<file path="src/rtl/sbqm_pkg.sv">
// ============================================================================
//  Module      : sbqm_pkg
//  Description : Shared types and default sizing for the bank queue wait-time
//                calculator.
//  Revision    : 1.0 - initial release
// ============================================================================
`default_nettype none

package sbqm_pkg;

    typedef enum logic [1:0] {
        IDLE = 2'd0,
        DIV  = 2'd1,
        FIN  = 2'd2
    } state_e;

    localparam int unsigned c_DEF_TC_W     = 2;
    localparam int unsigned c_DEF_PC_W     = 3;
    localparam int unsigned c_DEF_WT_W     = 5;
    localparam int unsigned c_DEF_SVC_TIME = 3;

    // Largest value representable on a wt_w-bit wait-time bus
    function automatic int unsigned wt_max(input int unsigned wt_w);
        return (32'd1 << wt_w) - 32'd1;
    endfunction

endpackage

`default_nettype wire

</file>
<file path="src/rtl/seq_divider.sv">
// ============================================================================
//  Module      : seq_divider
//  Description : Restoring divider, one quotient bit per cycle, MSB first.
//  Revision    : 1.0 - initial release
// ============================================================================
`default_nettype none

module seq_divider #(
    parameter int unsigned DVD_W = 3,
    parameter int unsigned DVS_W = 2
) (
    input  logic             clk,
    input  logic             rst,
    input  logic             start,
    input  logic [DVD_W-1:0] dividend,
    input  logic [DVS_W-1:0] divisor,
    output logic             done,
    output logic [DVD_W-1:0] quotient,
    output logic [DVS_W:0]   remainder
);

    localparam int unsigned c_CNT_W = (DVD_W > 1) ? $clog2(DVD_W) : 1;

    logic               busy_q;
    logic [c_CNT_W-1:0] cnt_q;
    logic [DVD_W-1:0]   quo_q;
    logic [DVS_W:0]     rem_q;
    logic [DVS_W-1:0]   dvs_q;

    logic [DVS_W:0]     w_rem_sh;
    logic [DVS_W:0]     w_rem_sub;
    logic               w_fits;

    // Remainder stays below the divisor, so its MSB is always free for the shift
    assign w_rem_sh  = {rem_q[DVS_W-1:0], quo_q[DVD_W-1]};
    assign w_rem_sub = w_rem_sh - {1'b0, dvs_q};
    assign w_fits    = (w_rem_sh >= {1'b0, dvs_q});

    always_ff @(posedge clk) begin
        if (rst) begin
            busy_q <= 1'b0;
            cnt_q  <= '0;
            quo_q  <= '0;
            rem_q  <= '0;
            dvs_q  <= '0;
        end else if (start && !busy_q) begin
            busy_q <= 1'b1;
            cnt_q  <= c_CNT_W'(DVD_W - 1);
            quo_q  <= dividend;
            rem_q  <= '0;
            dvs_q  <= divisor;
        end else if (busy_q) begin
            rem_q <= w_fits ? w_rem_sub : w_rem_sh;
            quo_q <= (quo_q << 1) | DVD_W'(w_fits);
            cnt_q <= cnt_q - 1'b1;
            if (cnt_q == '0) begin
                busy_q <= 1'b0;
            end
        end
    end

    // High during the final step; quotient/remainder are valid from the next cycle
    assign done      = busy_q && (cnt_q == '0);
    assign quotient  = quo_q;
    assign remainder = rem_q;

endmodule

`default_nettype wire

</file>
<file path="src/rtl/wait_time_calc.sv">
// ============================================================================
//  Module      : wait_time_calc
//  Description : Wait time = SVC_TIME * ceil(pcount / tcount), saturated,
//                with start/busy/done handshake.
//  Revision    : 1.0 - initial release
// ============================================================================
`default_nettype none

module wait_time_calc
    import sbqm_pkg::*;
#(
    parameter int unsigned TC_W     = c_DEF_TC_W,
    parameter int unsigned PC_W     = c_DEF_PC_W,
    parameter int unsigned SVC_TIME = c_DEF_SVC_TIME,
    parameter int unsigned WT_W     = c_DEF_WT_W
) (
    input  logic            clk,
    input  logic            rst,
    input  logic            start,
    input  logic [TC_W-1:0] tcount,
    input  logic [PC_W-1:0] pcount,
    output logic            busy,
    output logic            done,
    output logic [WT_W-1:0] wtime,
    output logic            err,
    output logic            sat
);

    localparam int unsigned         c_PROD_W = PC_W + WT_W;
    localparam logic [c_PROD_W-1:0] c_WT_MAX = c_PROD_W'(wt_max(WT_W));

    state_e              state_q, state_d;
    logic                err_pend_q, err_pend_d;
    logic                done_q, done_d;
    logic [WT_W-1:0]     wtime_q, wtime_d;
    logic                err_q, err_d;
    logic                sat_q, sat_d;

    logic                w_tzero;
    logic                w_div_start;
    logic                w_div_done;
    logic [PC_W-1:0]     w_div_quo;
    logic [TC_W:0]       w_div_rem;
    logic [c_PROD_W-1:0] w_q_ceil;
    logic [c_PROD_W-1:0] w_prod;
    logic                w_sat;

    assign w_tzero = (tcount == '0);

    seq_divider #(
        .DVD_W (PC_W),
        .DVS_W (TC_W)
    ) u_div (
        .clk       (clk),
        .rst       (rst),
        .start     (w_div_start),
        .dividend  (pcount),
        .divisor   (tcount),
        .done      (w_div_done),
        .quotient  (w_div_quo),
        .remainder (w_div_rem)
    );

    always_ff @(posedge clk) begin
        if (rst) begin
            state_q    <= IDLE;
            err_pend_q <= 1'b0;
        end else begin
            state_q    <= state_d;
            err_pend_q <= err_pend_d;
        end
    end

    always_comb begin
        state_d    = state_q;
        err_pend_d = err_pend_q;
        unique case (state_q)
            IDLE: begin
                if (start) begin
                    err_pend_d = w_tzero;
                    state_d    = w_tzero ? FIN : DIV;
                end
            end
            DIV:     if (w_div_done) state_d = FIN;
            FIN:     state_d = IDLE;
            default: state_d = IDLE;
        endcase
    end

    always_comb begin
        busy        = (state_q != IDLE);
        w_div_start = (state_q == IDLE) && start && !w_tzero;
    end

    // Round the quotient up, scale by service time, then clip to the bus
    assign w_q_ceil = c_PROD_W'(w_div_quo) + c_PROD_W'(|w_div_rem);
    assign w_prod   = w_q_ceil * c_PROD_W'(SVC_TIME);
    assign w_sat    = (w_prod > c_WT_MAX);

    always_comb begin
        done_d  = (state_q == FIN);
        wtime_d = wtime_q;
        err_d   = err_q;
        sat_d   = sat_q;
        if (state_q == FIN) begin
            if (err_pend_q) begin
                wtime_d = '0;
                err_d   = 1'b1;
                sat_d   = 1'b0;
            end else begin
                wtime_d = w_sat ? c_WT_MAX[WT_W-1:0] : w_prod[WT_W-1:0];
                err_d   = 1'b0;
                sat_d   = w_sat;
            end
        end
    end

    always_ff @(posedge clk) begin
        if (rst) begin
            done_q  <= 1'b0;
            wtime_q <= '0;
            err_q   <= 1'b0;
            sat_q   <= 1'b0;
        end else begin
            done_q  <= done_d;
            wtime_q <= wtime_d;
            err_q   <= err_d;
            sat_q   <= sat_d;
        end
    end

    assign done  = done_q;
    assign wtime = wtime_q;
    assign err   = err_q;
    assign sat   = sat_q;

endmodule

`default_nettype wire

</file>
<file path="config.mk">
export PLATFORM = ihp-sg13g2
export DESIGN_NAME = wait_time_calc
export DESIGN_NICKNAME = d
export VERILOG_FILES = /design/src/rtl/sbqm_pkg.sv /design/src/rtl/seq_divider.sv /design/src/rtl/wait_time_calc.sv
export SDC_FILE = /design/constraint.sdc
export NUM_CORES = 1
export LEC_CHECK = 0
export BUFFER_PORTS_ARGS = -buffer_cell sg13g2_buf_2
export CORE_MARGIN = 22
export CORE_UTILIZATION = 45
export DETAILED_ROUTE_END_ITERATION = 10
export GPL_ROUTABILITY_DRIVEN = 1
export MAX_ROUTING_LAYER = Metal4
export PLACE_DENSITY_LB_ADDON = 0.15
export SLEW_MARGIN = 20
export SYNTH_ARGS = -nofsm -noshare
export SYNTH_HDL_FRONTEND = slang
export SYNTH_SLANG_ARGS = --single-unit
</file>
<file path="constraint.sdc">
create_clock -name clk -period 2.6 [get_ports clk]
set_input_delay 0.52 -clock clk [delete_from_list [all_inputs] [get_ports clk]]
set_output_delay 0.52 -clock clk [all_outputs]
set_load 0.05 [all_outputs]
</file>
**After elaboration in Yosys (flattened, before gate mapping)**

Index checks and enable logic that the tools add are counted.

- Output and inout port bits: 9
- Memory bits (read-only): 0
- Memories: 0
- Logic and storage cells: 54
- Flip-flop bits (word level): 22
- RAM bits: 0
- Input port bits: 8
- Bits in latches: 0

- Add/subtract/negate cells: 3
- Mux-type cells: 16
- Reductions and logical operators: 15
- Div/mod/pow operators: 0
- Order comparisons: 2
- Equal/unequal tests: 4
- Shifts and indexed selects: 0
- Multiply operators: 1
- Bitwise logic cells: 1

Operators with widths:

| kind | count |
|---|---|
| $mux W2 | 5 |
| $mux W5 | 2 |
| $mux W3 | 3 |
| $gt A6 B5 Y1 const B | 1 |
| $logic_not A2 Y1 | 3 |
| $mul A4 B2 Y6 const B | 1 |
| $mux W1 | 5 |
| $add A3 B1 Y4 | 1 |
| $logic_and A1 B1 Y1 | 4 |
| $pmux W2 S2 | 1 |
| $reduce_and A2 Y1 | 2 |
| $reduce_bool A2 Y1 | 2 |
| $ge A3 B2 Y1 | 1 |
| $or A3 B1 Y3 | 1 |
| $reduce_or A3 Y1 | 1 |
| $sub A3 B2 Y3 | 1 |
| $eq A2 B1 Y1 const B | 1 |
| $eq A2 B2 Y1 const B | 1 |
| $logic_not A1 Y1 | 2 |
| $ne A2 B1 Y1 const B | 1 |
| $ne A2 B2 Y1 const B | 1 |
| $reduce_or A2 Y1 | 1 |
| $sub A2 B1 Y2 const B | 1 |

**Longest topological paths before layout**

Gate-level depths: netlist of the first run.

- Depth in word-level cells: 6
- Gate-level depth with buffers: 6
- Depth with buffers taken out: 6

**Cells and area by module**

From an unflattened synthesis of the first run, not the netlist that was laid out.

- Cells, all modules: 128
- Area, all modules: 2073.8 sq um

Modules (own cells, without submodules):

| module | sequential area each (sq um) | cells an instance | area an instance (sq um) | instances |
|---|---|---|---|---|
| seq_divider | 538.9 | 65 | 1048.7 | 1 |
| wait_time_calc | 489.9 | 63 | 1025.1 | 1 |

**Least setup slack after synthesis of the first run**

Ideal clock, no wire load.

- Path type: in2reg
- Start: in tcount[1]
- End: reg u_div.quo_q[2], in the netlist u_div.quotient[2]
- Arrival: 1026 ps
- Buffers on the path: 0
- Required time: 2475 ps
- Path slack: 1449 ps
- Setup time: 125 ps
- Stages: 5
- Path through: o21ai_1 > nor2_2 > mux2_1 > nand2_1 > a21oi_2

- Longest elaborated chain between the ends: 5
- Elaborated cells on any way between the ends: 6
- Those cells by class: 1 x mux; 5 x reduce/logical

Ends and longest elaborated chain:

| element | RTL line | RTL |
|---|---|---|
| from (decl) | wait_time_calc.sv:20 | `input logic [TC_W-1:0] tcount,` |
| $logic_not A2 Y1 * | wait_time_calc.sv:48 | `assign w_tzero = (tcount == '0);` |
| $logic_not A1 Y1 * | wait_time_calc.sv:92 | `w_div_start = (state_q == IDLE) && start && !w_tzero;` |
| $logic_and A1 B1 Y1 * | wait_time_calc.sv:92 |  |
| $logic_and A1 B1 Y1 * | seq_divider.sv:46 | `end else if (start && !busy_q) begin` |
| $mux W3 / $reduce_bool A2 Y1 (equally long branches) | - |  |
| to (signal assigned) | seq_divider.sv:49 | `quo_q <= dividend;` |
| to (signal assigned) | seq_divider.sv:54 | `quo_q <= (quo_q << 1) \| DVD_W'(w_fits);` |
| to (decl) | seq_divider.sv:26 | `logic [DVD_W-1:0] quo_q;` |

Mark *: on every way between the ends. The rest lies on a longest branch, timed or not.
A chain may end at the register's enable or synchronous reset.

**Final worst setup path of the first run**

- Start: reg state_q[0]
- End: out busy

- Longest elaborated chain between the ends: 1

Ends and longest elaborated chain:

| element | RTL line | RTL |
|---|---|---|
| from (decl) | wait_time_calc.sv:32 | `state_e state_q, state_d;` |
| from (signal assigned) | wait_time_calc.sv:69 | `state_q <= state_d;` |
| $reduce_bool A2 Y1 | wait_time_calc.sv:91 | `busy = (state_q != IDLE);` |
| to (decl) | wait_time_calc.sv:22 | `output logic busy,` |

No other way between the ends.

==> impl_metrics.py, run 1 <==
metrics = {
    "routing": {
        "routed_wl_microns": 3310,
        "detail_route.drc_violations": 0,
        "drt_iter0_drc": 65,
        "avgViaCountPerCell": 5.38,
        "pre_antenna_drt_iters": 4,
        "num_vias": 899,
        "drtAntennaViolNets": 0,
        "routed_wire_length_per_instance_microns": 19.8,
    },
    "clock_network": {
        "clk_pin_slew_ns": 0.06,
        "holdBufCountCts": 0,
        "post-cts-setup-buffer-count": 0,
        "numCtsBuffers": 5,
        "htreeDepth": 2,
        "tritoncts": "done",
        "root_buffer": "sg13g2_buf_2",
        "cts_max_path_buffers": 2,
        "cts_repair_resize_count": 0,
        "cts_sinks": 21,
        "clk_latency_ns": 0.21,
    },
    "timing": {
        "finalMaxSlewViolations": 0,
        "clock_skew_ns": 0.00843,
        "final.setup.tns_ns": 0,
        "final.period_utilization_pct": 47.8,
        "fanout_violations": 0,
        "measured_slew_at_the_worst_slew_check_pin_ns": 0.243,
        "max_clock_freq_ghz": 0.805,
        "post-route-worst-setup-slack_ns": 1.36,
        "finalHoldViolations": 0,
        "rsz0062_at_grt": "false",
        "number_of_setup_violations_in_the_final_report": 0,
        "layout_min_cycle_time_ns": 1.24,
        "worst_slew_margin_rel_pct": 90.3,
    },
    "global_route": {
        "grt_use_total_pct": 5.62,
        "grt_first_pass_wirelength_microns": 5410,
        "grtUsagemetal4_pct": 0,
        "grt_util_metal2_pct": 10.0,
        "gr-usage-metal3_pct": 6.54,
        "grt.overflow.total": 0,
        "via_count_of_the_first_global_routing_pass": 944,
        "grt_start_max_net_pins": 9,
        "number_of_antenna_violations_at_the_first_check_in_global_routing": 0,
        "global_route.peak_usage_layer": "Metal2",
    },
    "synth": {
        "netlist_instances": 124,
        "synthesis.area_per_instance_sq_um": 16.5,
        "netlist-cell-type-count": 29,
        "netlist_top_cells_area": "sg13g2_dfrbpq_1 (50%), sg13g2_a21oi_1 (5.3%), sg13g2_nand2_1 (4.6%)",
        "ys_seq_area_share_pct": 50.3,
        "synthTopCellsByCount": "sg13g2_dfrbpq_1 (21), sg13g2_nand2_1 (13), sg13g2_a21oi_1 (12)",
        "synth-main-ff-cell": "sg13g2_dfrbpq_1",
        "netlist.area_leader.share_pct": 50.3,
        "yosys_warnings": 1,
        "synth_register_bits": 21,
        "synth_cell_area_sq_um": 2050,
        "yosysMostFrequentCell": "sg13g2_dfrbpq_1",
        "library_cell_occupying_the_most_area_in_the_post_synthesis_netlist": "sg13g2_dfrbpq_1",
    },
    "finish": {
        "filler_cell_count": 262,
        "insertedDiodeCount": 0,
        "multi_input_comb_area_sq_um": 914,
        "nNetsFinal": 174,
        "layout-area-overhead-vs-synth_pct": 15.9,
        "register_area_sq_um": 1030,
        "fraction_of_layout_instances_using_a_drive_strength_above_1_pct": 19.2,
    },
    "setup_path": {
        "worstSetupEndpointType": "primary output",
        "timing.critical_path.arrival_ns": 0.72,
        "slowest_stage": "sg13g2_dfrbpq_1",
        "critPathMaxStageDelay_ns": 0.23,
        "critical_path.startpoint_type": "flop",
        "cp_data_required_time_ns": 2.08,
        "critPathKind": "reg -> out",
        "crit_buf_inv": 2,
        "regToRegSetupSlack_ns": 1.62,
        "crit_path_cell_chain": "nor2_2 > inv_2 > buf_2",
        "worst-path-max-fanout": 5,
        "critPathTopFamily": "flip-flops",
    },
    "status": {
        "outcome": "finished clean",
    },
    "power": {
        "power.density_cell_area_nw_per_um2": 277,
        "leakage_uw": 0.127,
        "power.ir.vdd_worst_v": 0.00193,
    },
    "floorplan": {
        "design.core.area_sq_um": 4320,
        "num_rows": 17,
        "chipHeight_microns": 111,
        "die_area_sq_um": 12400,
        "tapCellCount": 0,
        "ports": 17,
        "initial_core_util_pct": 47.4,
        "dieWidth_microns": 111,
    },
    "hold_path": {
        "worst_hold_path_type": "reg -> reg",
    },
    "place": {
        "preCtsSetupSlack_ns": 1.31,
        "gpl.final_weighted_congestion": 0.603,
        "detailed_place_hpwl_microns": 2610,
        "port_buffers": 15,
    },
    "run": {
        "max_cap_viol_count": 0,
    },
}
[worst register-to-register path, stage by stage, from the launching register on]
cell and delay, ns:
sg13g2_dfrbpq_1 0.25, sg13g2_nor3_2 0.18, sg13g2_nand2b_1 0.14, sg13g2_mux2_1 0.12
sg13g2_nand4_1 0.12, sg13g2_nand2_1 0.06
[stage by stage]
| stage | cell area (sq um) | total power (uW) | hold slack, ns | util, % | cells |
|---|---|---|---|---|---|
| 2_1_floorplan | 2190 | 534 | 0.274 | - | 144 |
| 3_3_place_gp | 2310 | 548 | 0.283 | 53.5 | 159 |
| 3_5_place_dp | 2310 | 550 | 0.291 | 53.5 | 159 |
| 4_1_cts | 2370 | 659 | 0.309 | 54.9 | 167 |
| 5_1_grt | 2370 | 681 | 0.326 | 54.9 | 167 |
| 6_report | 2370 | 656 | 0.305 | 54.9 | 167 |
[placed cells by master, fill, tap and decap left out, drive strengths merged]
| cell | synthesis | routed |
|---|---|---|
| a21o | 2 | 2 |
| a21oi | 14 | 14 |
| a22oi | 5 | 5 |
| buf | 5 | 25 |
| dfrbpq | 21 | 21 |
| inv | 6 | 9 |
| mux2 | 7 | 7 |
| nand2 | 13 | 13 |
| nand2b | 6 | 6 |
| nand3 | 3 | 3 |
| nand3b | 1 | 1 |
| nand4 | 1 | 1 |
| nor2 | 15 | 15 |
| nor2b | 6 | 6 |
| nor3 | 8 | 8 |
| o21ai | 5 | 5 |
| or2 | 1 | 1 |
| tiehi | 1 | 21 |
| tielo | 1 | 1 |
| xnor2 | 1 | 1 |
| xor2 | 2 | 2 |
[path summary, 6_finish.rpt]
path	startpoint	end	cells after the start
setup / recovery	state_q[0]	busy	3
hold / removal	wtime[0]	wtime[0]	2
setup reg to reg	u_div.remainder[0]	wtime[3]	5
hold reg to reg	wtime[0]	wtime[0]	2
[per-layer routing]
metal | wire length (microns) | vias up | part of all wire, %
Metal1 | - | 493 | -
Metal2 | 1820 | 392 | 55
Metal3 | 1460 | 14 | 44
Metal4 | 32 | 0 | 0.97
Metal5 | 0 | - | 0
[registers in the layout (all words and copies together) (netlist names), 2 cells and up]
register and flops:
wtime 5, u_div.dvs_q 2, u_div.quotient 3, u_div.remainder 3, state_q 2, u_div.cnt_q 2
[logic make-up (layout without fill, tap and decap cells)]
| logic type | Yosys count | count (layout) | synth area share (%) |
|---|---|---|---|
| AOI/OAI and AO/OA | 26 | 26 | 12.8 |
| xor gates and xnor gates | 3 | 3 | 2.13 |
| buffers and inverters | 11 | 34 | 4.34 |
| DFF | 21 | 21 | 50.3 |
| muxes | 7 | 7 | 6.38 |
| other | 2 | 22 | 0.709 |
| and+or+nand+nor | 54 | 54 | 23.3 |
[area by class of cell]
type | count | area share, %
Clock inverter | 3 | 0.689
Multi-Input combinational cell | 90 | 38.6
Tie cell | 22 | 6.73
Clock buffer | 5 | 1.91
Sequential cell | 21 | 43.4
Inverter | 6 | 1.45
Timing Repair Buffer | 20 | 7.27
[report_power, final]
part	internal, uW	switching, uW
combinational	32.9	43.1
clock	41.9	72.3
sequential	454	11.8
total	529	127
No activity file was read; power rests on OpenSTA's default activity.
==> run 2, diff against run 1 <==
- ABC_AREA: unset -> 1
- clock period: 2.6 -> 1 ns (I/O delays scaled with it)
==> impl_metrics.py, run 2 <==
metrics = {
    "global_route": {
        "number_of_antenna_violations_at_the_first_check_in_global_routing": 0,
        "grt.overflow.total": 0,
        "grt_start_max_net_pins": 8,
        "grt_first_pass_wirelength_microns": 5420,
        "grt_use_total_pct": 5.59,
        "via_count_of_the_first_global_routing_pass": 948,
    },
    "floorplan": {
        "dieWidth_microns": 111,
        "tapCellCount": 0,
        "ports": 17,
        "chipHeight_microns": 111,
        "design.core.area_sq_um": 4290,
        "initial_core_util_pct": 47.4,
        "die_area_sq_um": 12400,
        "num_rows": 17,
    },
    "finish": {
        "final_common_cell": "sg13g2_inv_1",
        "layout-area-overhead-vs-synth_pct": 18.4,
        "postLayoutCoreUtil_pct": 56.1,
        "nNetsFinal": 194,
        "insertedDiodeCount": 0,
        "fraction_of_layout_instances_using_a_drive_strength_above_1_pct": 20.9,
        "largest_register_ffs": 5,
        "most-common-layout-cells": "sg13g2_inv_1 (23), sg13g2_nand2_1 (21), sg13g2_tiehi (21), sg13g2_buf_2 (20), sg13g2_dfrbpq_1 (17)",
    },
    "synth": {
        "netlist-cell-type-count": 22,
        "yosys_warnings": 1,
        "synthesis.area_per_instance_sq_um": 14.4,
        "netlist.area_leader.share_pct": 50.6,
        "synth-main-ff-cell": "sg13g2_dfrbpq_1",
        "ys_seq_area_share_pct": 50.6,
        "synth_cell_area_sq_um": 2030,
        "netlist_top_cells_area": "sg13g2_dfrbpq_1 (51%), sg13g2_nand2_1 (7.5%), sg13g2_a21oi_1 (7.1%)",
        "synth_register_bits": 21,
        "library_cell_occupying_the_most_area_in_the_post_synthesis_netlist": "sg13g2_dfrbpq_1",
        "synthTopCellsByCount": "sg13g2_dfrbpq_1 (21), sg13g2_nand2_1 (21), sg13g2_inv_1 (20)",
        "netlist_instances": 141,
    },
    "power": {
        "leakage_uw": 0.124,
        "power.ir.vdd_worst_v": 0.00530,
        "power.density_cell_area_nw_per_um2": 756,
    },
    "routing": {
        "dr_wl_metal4_microns": 33,
        "detail_route.drc_violations": 0,
        "num_vias": 933,
        "drt_iter0_drc": 23,
        "routed_wl_microns": 3340,
        "avgViaCountPerCell": 4.99,
        "metal2Wirelength_microns": 1840,
        "pre_antenna_drt_iters": 4,
        "routed_wire_length_per_instance_microns": 17.9,
        "drtAntennaViolNets": 0,
        "metal3_length_microns": 1470,
    },
    "timing": {
        "worst_slew_margin_rel_pct": 94.0,
        "final.period_utilization_pct": 92.1,
        "layout_min_cycle_time_ns": 0.921,
        "measured_slew_at_the_worst_slew_check_pin_ns": 0.151,
        "number_of_setup_violations_in_the_final_report": 0,
        "max_clock_freq_ghz": 1.09,
        "finalHoldViolations": 0,
        "finalMaxSlewViolations": 0,
        "clock_skew_ns": 0.00849,
        "post-route-worst-setup-slack_ns": 0.0790,
        "fanout_violations": 0,
    },
    "status": {
        "outcome": "finished clean",
    },
    "clock_network": {
        "cts_max_path_buffers": 2,
        "tritoncts": "done",
        "root_buffer": "sg13g2_buf_2",
        "numCtsBuffers": 5,
        "clk_latency_ns": 0.20,
        "cts_sinks": 21,
        "htreeDepth": 2,
        "holdBufCountCts": 0,
        "clk_pin_slew_ns": 0.07,
    },
    "setup_path": {
        "critical_path.startpoint_type": "flop",
        "worst-path-max-fanout": 5,
        "critPathKind": "reg -> reg",
        "cp_data_required_time_ns": 1.09,
        "timing.critical_path.arrival_ns": 1.01,
        "timing.critical_path.from": "state_q[0]",
        "critPathTopFamily": "simple AND/OR/NAND/NOR gates",
        "crit_buf_inv": 2,
        "slowest_stage": "sg13g2_dfrbpq_2",
        "critPathMaxStageDelay_ns": 0.22,
        "worstSetupEndpointType": "flop",
        "r2r_start": "state_q[0]",
        "crit_path_cell_chain": "inv_4 > nand2_2 > nor2b_2 > nand2_2 > nor2_2 > inv_4 > o21ai_1 > a21oi_1",
    },
    "hold_path": {
        "hold_start": "rst",
        "worst_hold_path_type": "in -> reg",
    },
    "run": {
        "max_cap_viol_count": 0,
    },
    "place": {
        "port_buffers": 15,
        "preCtsSetupSlack_ns": 0.0634,
        "gpl.final_weighted_congestion": 0.605,
        "detailed_place_hpwl_microns": 2700,
    },
}
==> run 2: changes by cell type in the layout (fill, tap and decap cells not counted), moves of 4 or more <==
cell             before  now
sg13g2_a21oi_1       12   16
sg13g2_dfrbpq_1      21   17
sg13g2_nand2_1       13   21
sg13g2_dfrbpq_2       0    4
sg13g2_o21ai_1        5    9
sg13g2_mux2_1         5    0
sg13g2_inv_1          8   23
sg13g2_nand3_1        3    7
sg13g2_nor3_1         6    2
==> run 2: worst reg2reg max path, delay by kind of cell (launching register included) <==
family,cells,stage delay [ns]
AND/OR/NAND/NOR,4,0.36
flip-flops,1,0.22
AO/OA/AOI/OAI,2,0.12
buffers and inverters,2,0.11
==> run 2: worst paths after layout <==
kind / end / slack [ns] / cells past startpoint
worst min register to register: state_q[1] / 0.30 / 1
worst max-delay path: u_div.dvs_q[1] / 0.08 / 8
worst max register to register: u_div.dvs_q[1] / 0.08 / 8
worst min-delay path: u_div.quotient[2] / 0.17 / 2
==> run 2: timing repair <==
action                                  4_1_cts  5_1_grt
endpoints found under the hold margin         0        0
resized for setup                             0        5
endpoints found under the setup margin        0       11
setup buffers                                 0        1
==> run 2: cells by family (layout without fill, tap and decap cells) <==
kind of cell | after synthesis | in the layout | synth area share, %
other | 2 | 22 | 0.714
and+or+nand+nor | 58 | 58 | 24.0
AOI/OAI and AO/OA | 29 | 29 | 13.3
xor gates and xnor gates | 4 | 4 | 2.86
DFF | 21 | 21 | 50.6
buffers and inverters | 27 | 53 | 8.48
==> run 2: through the flow <==
stage	instance area (sq um)	setup TNS, ns	hold slack, ns	total power (uW)	std cells
4_1_cts	2390	0	0.165	1820	186
3_3_place_gp	2330	0	0.289	1530	178
2_1_floorplan	2180	0	0.258	1460	161
5_1_grt	2410	-0.0226	0.149	1900	187
3_5_place_dp	2330	0	0.296	1530	178
6_report	2410	0	0.167	1820	187
==> run 2: power by group <==
part	switching, uW	internal [uW]	total, uW
registers	33.2	1210	1240
logic	178	101	280
clock network	188	109	297
total	400	1420	1820
==> run 2: routing by layer <==
metal,track usage [%],share of wire (%)
Metal4,0,0.99
Metal5,-,0
Metal2,9.91,55
Metal3,6.52,44
==> run 2: final cells by class <==
cell class	count	area (sq um)
fill	257	1880
sequential	21	1040
multi-input combinational	91	820
timing repair buffer	21	180
tie	22	160
inverter	24	149
clock buffer	5	45.4
clock inverter	3	16.3
==> run 3, diff against run 2 <==
- RECOVER_POWER: unset -> 100
==> impl_metrics.py, run 3 (same netlist as run 2, synthesis figures left out) <==
metrics = {
    "floorplan": {
        "die_area_sq_um": 12400,
        "initial_core_util_pct": 47.4,
        "tapCellCount": 0,
        "ports": 17,
        "dieWidth_microns": 111,
        "design.core.area_sq_um": 4290,
        "chipHeight_microns": 111,
        "num_rows": 17,
    },
    "clock_network": {
        "numCtsBuffers": 5,
        "cts_max_path_buffers": 2,
        "holdBufCountCts": 0,
        "clk_latency_ns": 0.20,
        "root_buffer": "sg13g2_buf_2",
        "clk_pin_slew_ns": 0.07,
        "cts_sinks": 21,
        "tritoncts": "done",
        "htreeDepth": 2,
    },
    "status": {
        "outcome": "finished clean",
    },
    "power": {
        "power.density_cell_area_nw_per_um2": 759,
        "power.ir.vdd_worst_v": 0.00531,
        "leakage_uw": 0.124,
    },
    "finish": {
        "most-common-layout-cells": "sg13g2_inv_1 (23), sg13g2_nand2_1 (21), sg13g2_tiehi (21), sg13g2_dfrbpq_1 (17), sg13g2_a21oi_1 (16)",
        "final_common_cell": "sg13g2_inv_1",
        "insertedDiodeCount": 0,
        "layout-area-overhead-vs-synth_pct": 17.8,
        "fraction_of_layout_instances_using_a_drive_strength_above_1_pct": 17.1,
        "nNetsFinal": 194,
        "largest_register_ffs": 5,
        "layout.cell_area.non_filler_sq_um": 2390,
    },
    "setup_path": {
        "regToRegSetupSlack_ns": 0.08,
        "cp_data_required_time_ns": 1.09,
        "worstSetupEndpointType": "flop",
        "worst-path-max-fanout": 5,
        "timing.critical_path.arrival_ns": 1.01,
        "critPathKind": "reg -> reg",
        "worst_reg2reg_path_length_in_cells": 8,
        "critical_path.startpoint_type": "flop",
    },
    "timing": {
        "number_of_setup_violations_in_the_final_report": 0,
        "final.period_utilization_pct": 92.1,
        "final.setup.tns_ns": 0,
        "worst_slew_margin_rel_pct": 91.1,
        "measured_slew_at_the_worst_slew_check_pin_ns": 0.224,
        "finalMaxSlewViolations": 0,
        "finalHoldViolations": 0,
        "post-route-worst-setup-slack_ns": 0.0790,
        "clock_skew_ns": 0.00807,
        "fanout_violations": 0,
        "max_clock_freq_ghz": 1.09,
        "layout_min_cycle_time_ns": 0.921,
    },
    "hold_path": {
        "worst_hold_path_type": "in -> reg",
        "worst_hold_path.num_cells": 2,
    },
    "routing": {
        "top_signal_layer_used": "Metal4",
        "routed_wl_microns": 3340,
        "drt_iter0_drc": 20,
        "num_vias": 931,
        "avgViaCountPerCell": 4.98,
        "detail_route.drc_violations": 0,
        "metal2Wirelength_microns": 1830,
        "pre_antenna_drt_iters": 4,
        "drtAntennaViolNets": 0,
        "routed_wire_length_per_instance_microns": 17.8,
        "metal3_length_microns": 1470,
        "dr_wl_metal4_microns": 33,
    },
    "place": {
        "preCtsSetupSlack_ns": 0.0634,
        "gpl.final_weighted_congestion": 0.605,
        "placed_cell_area_sq_um": 2330,
        "port_buffers": 15,
        "detailed_place_hpwl_microns": 2700,
    },
    "global_route": {
        "grt_first_pass_wirelength_microns": 5420,
        "grt.overflow.total": 0,
        "grt_use_total_pct": 5.59,
        "grt_start_max_net_pins": 8,
        "number_of_antenna_violations_at_the_first_check_in_global_routing": 0,
        "via_count_of_the_first_global_routing_pass": 948,
    },
    "run": {
        "max_cap_viol_count": 0,
    },
}
## run 3: changes by cell type in the layout (fill, tap and decap cells not counted)
cell          delta
sg13g2_buf_1     +7
sg13g2_buf_2     -7
## run 3: final cells by class
type	instances	area, sq um
clock inverter	3	16.3
clock buffer	5	45.4
timing repair buffer	21	167
sequential	21	1040
tie	22	160
fill	262	1890
multi-input combinational	91	820
inverter	24	149
## run 3: critical path, stage by stage, from the launching register on
cell	delay [ns]
sg13g2_dfrbpq_2	0.22
sg13g2_inv_4	0.04
sg13g2_nand2_2	0.05
sg13g2_nor2b_2	0.07
sg13g2_nand2_2	0.09
sg13g2_nor2_2	0.15
sg13g2_inv_4	0.07
sg13g2_o21ai_1	0.08
sg13g2_a21oi_1	0.04
## run 3: final timing paths
kind | start | to
worst max-delay path | state_q[0] | u_div.dvs_q[1]
worst min-delay path | rst | u_div.quotient[2]
worst max register to register | state_q[0] | u_div.dvs_q[1]
worst min register to register | state_q[1] | state_q[1]
## run 3: per-layer routing
layer	GRT usage, %	up-vias
Metal1	-	528
Metal3	6.52	9
Metal4	0	0
Metal2	9.91	394
Metal5	-	-
## run 3: repair_timing
action,in CTS,in global routing
setup buffers,0,1
resized for setup,0,5
setup endpoints to repair,0,11
## run 3: metrics by stage
stage	total power (uW)	hold WS, ns	instances	utilization, %
floorplan	1460	0.258	161	-
global placement	1530	0.289	178	54.3
detailed placement	1530	0.296	178	54.3
CTS	1820	0.165	186	55.7
global route	1900	0.149	187	55.8
finish	1820	0.167	187	55.8
## run 3: power by group
| part | total (uW) | switching (uW) | internal (uW) |
|---|---|---|---|
| sequential | 1240 | 33.1 | 1210 |
| combinational | 278 | 179 | 99.4 |
| clock | 297 | 188 | 109 |
| total | 1820 | 400 | 1420 |
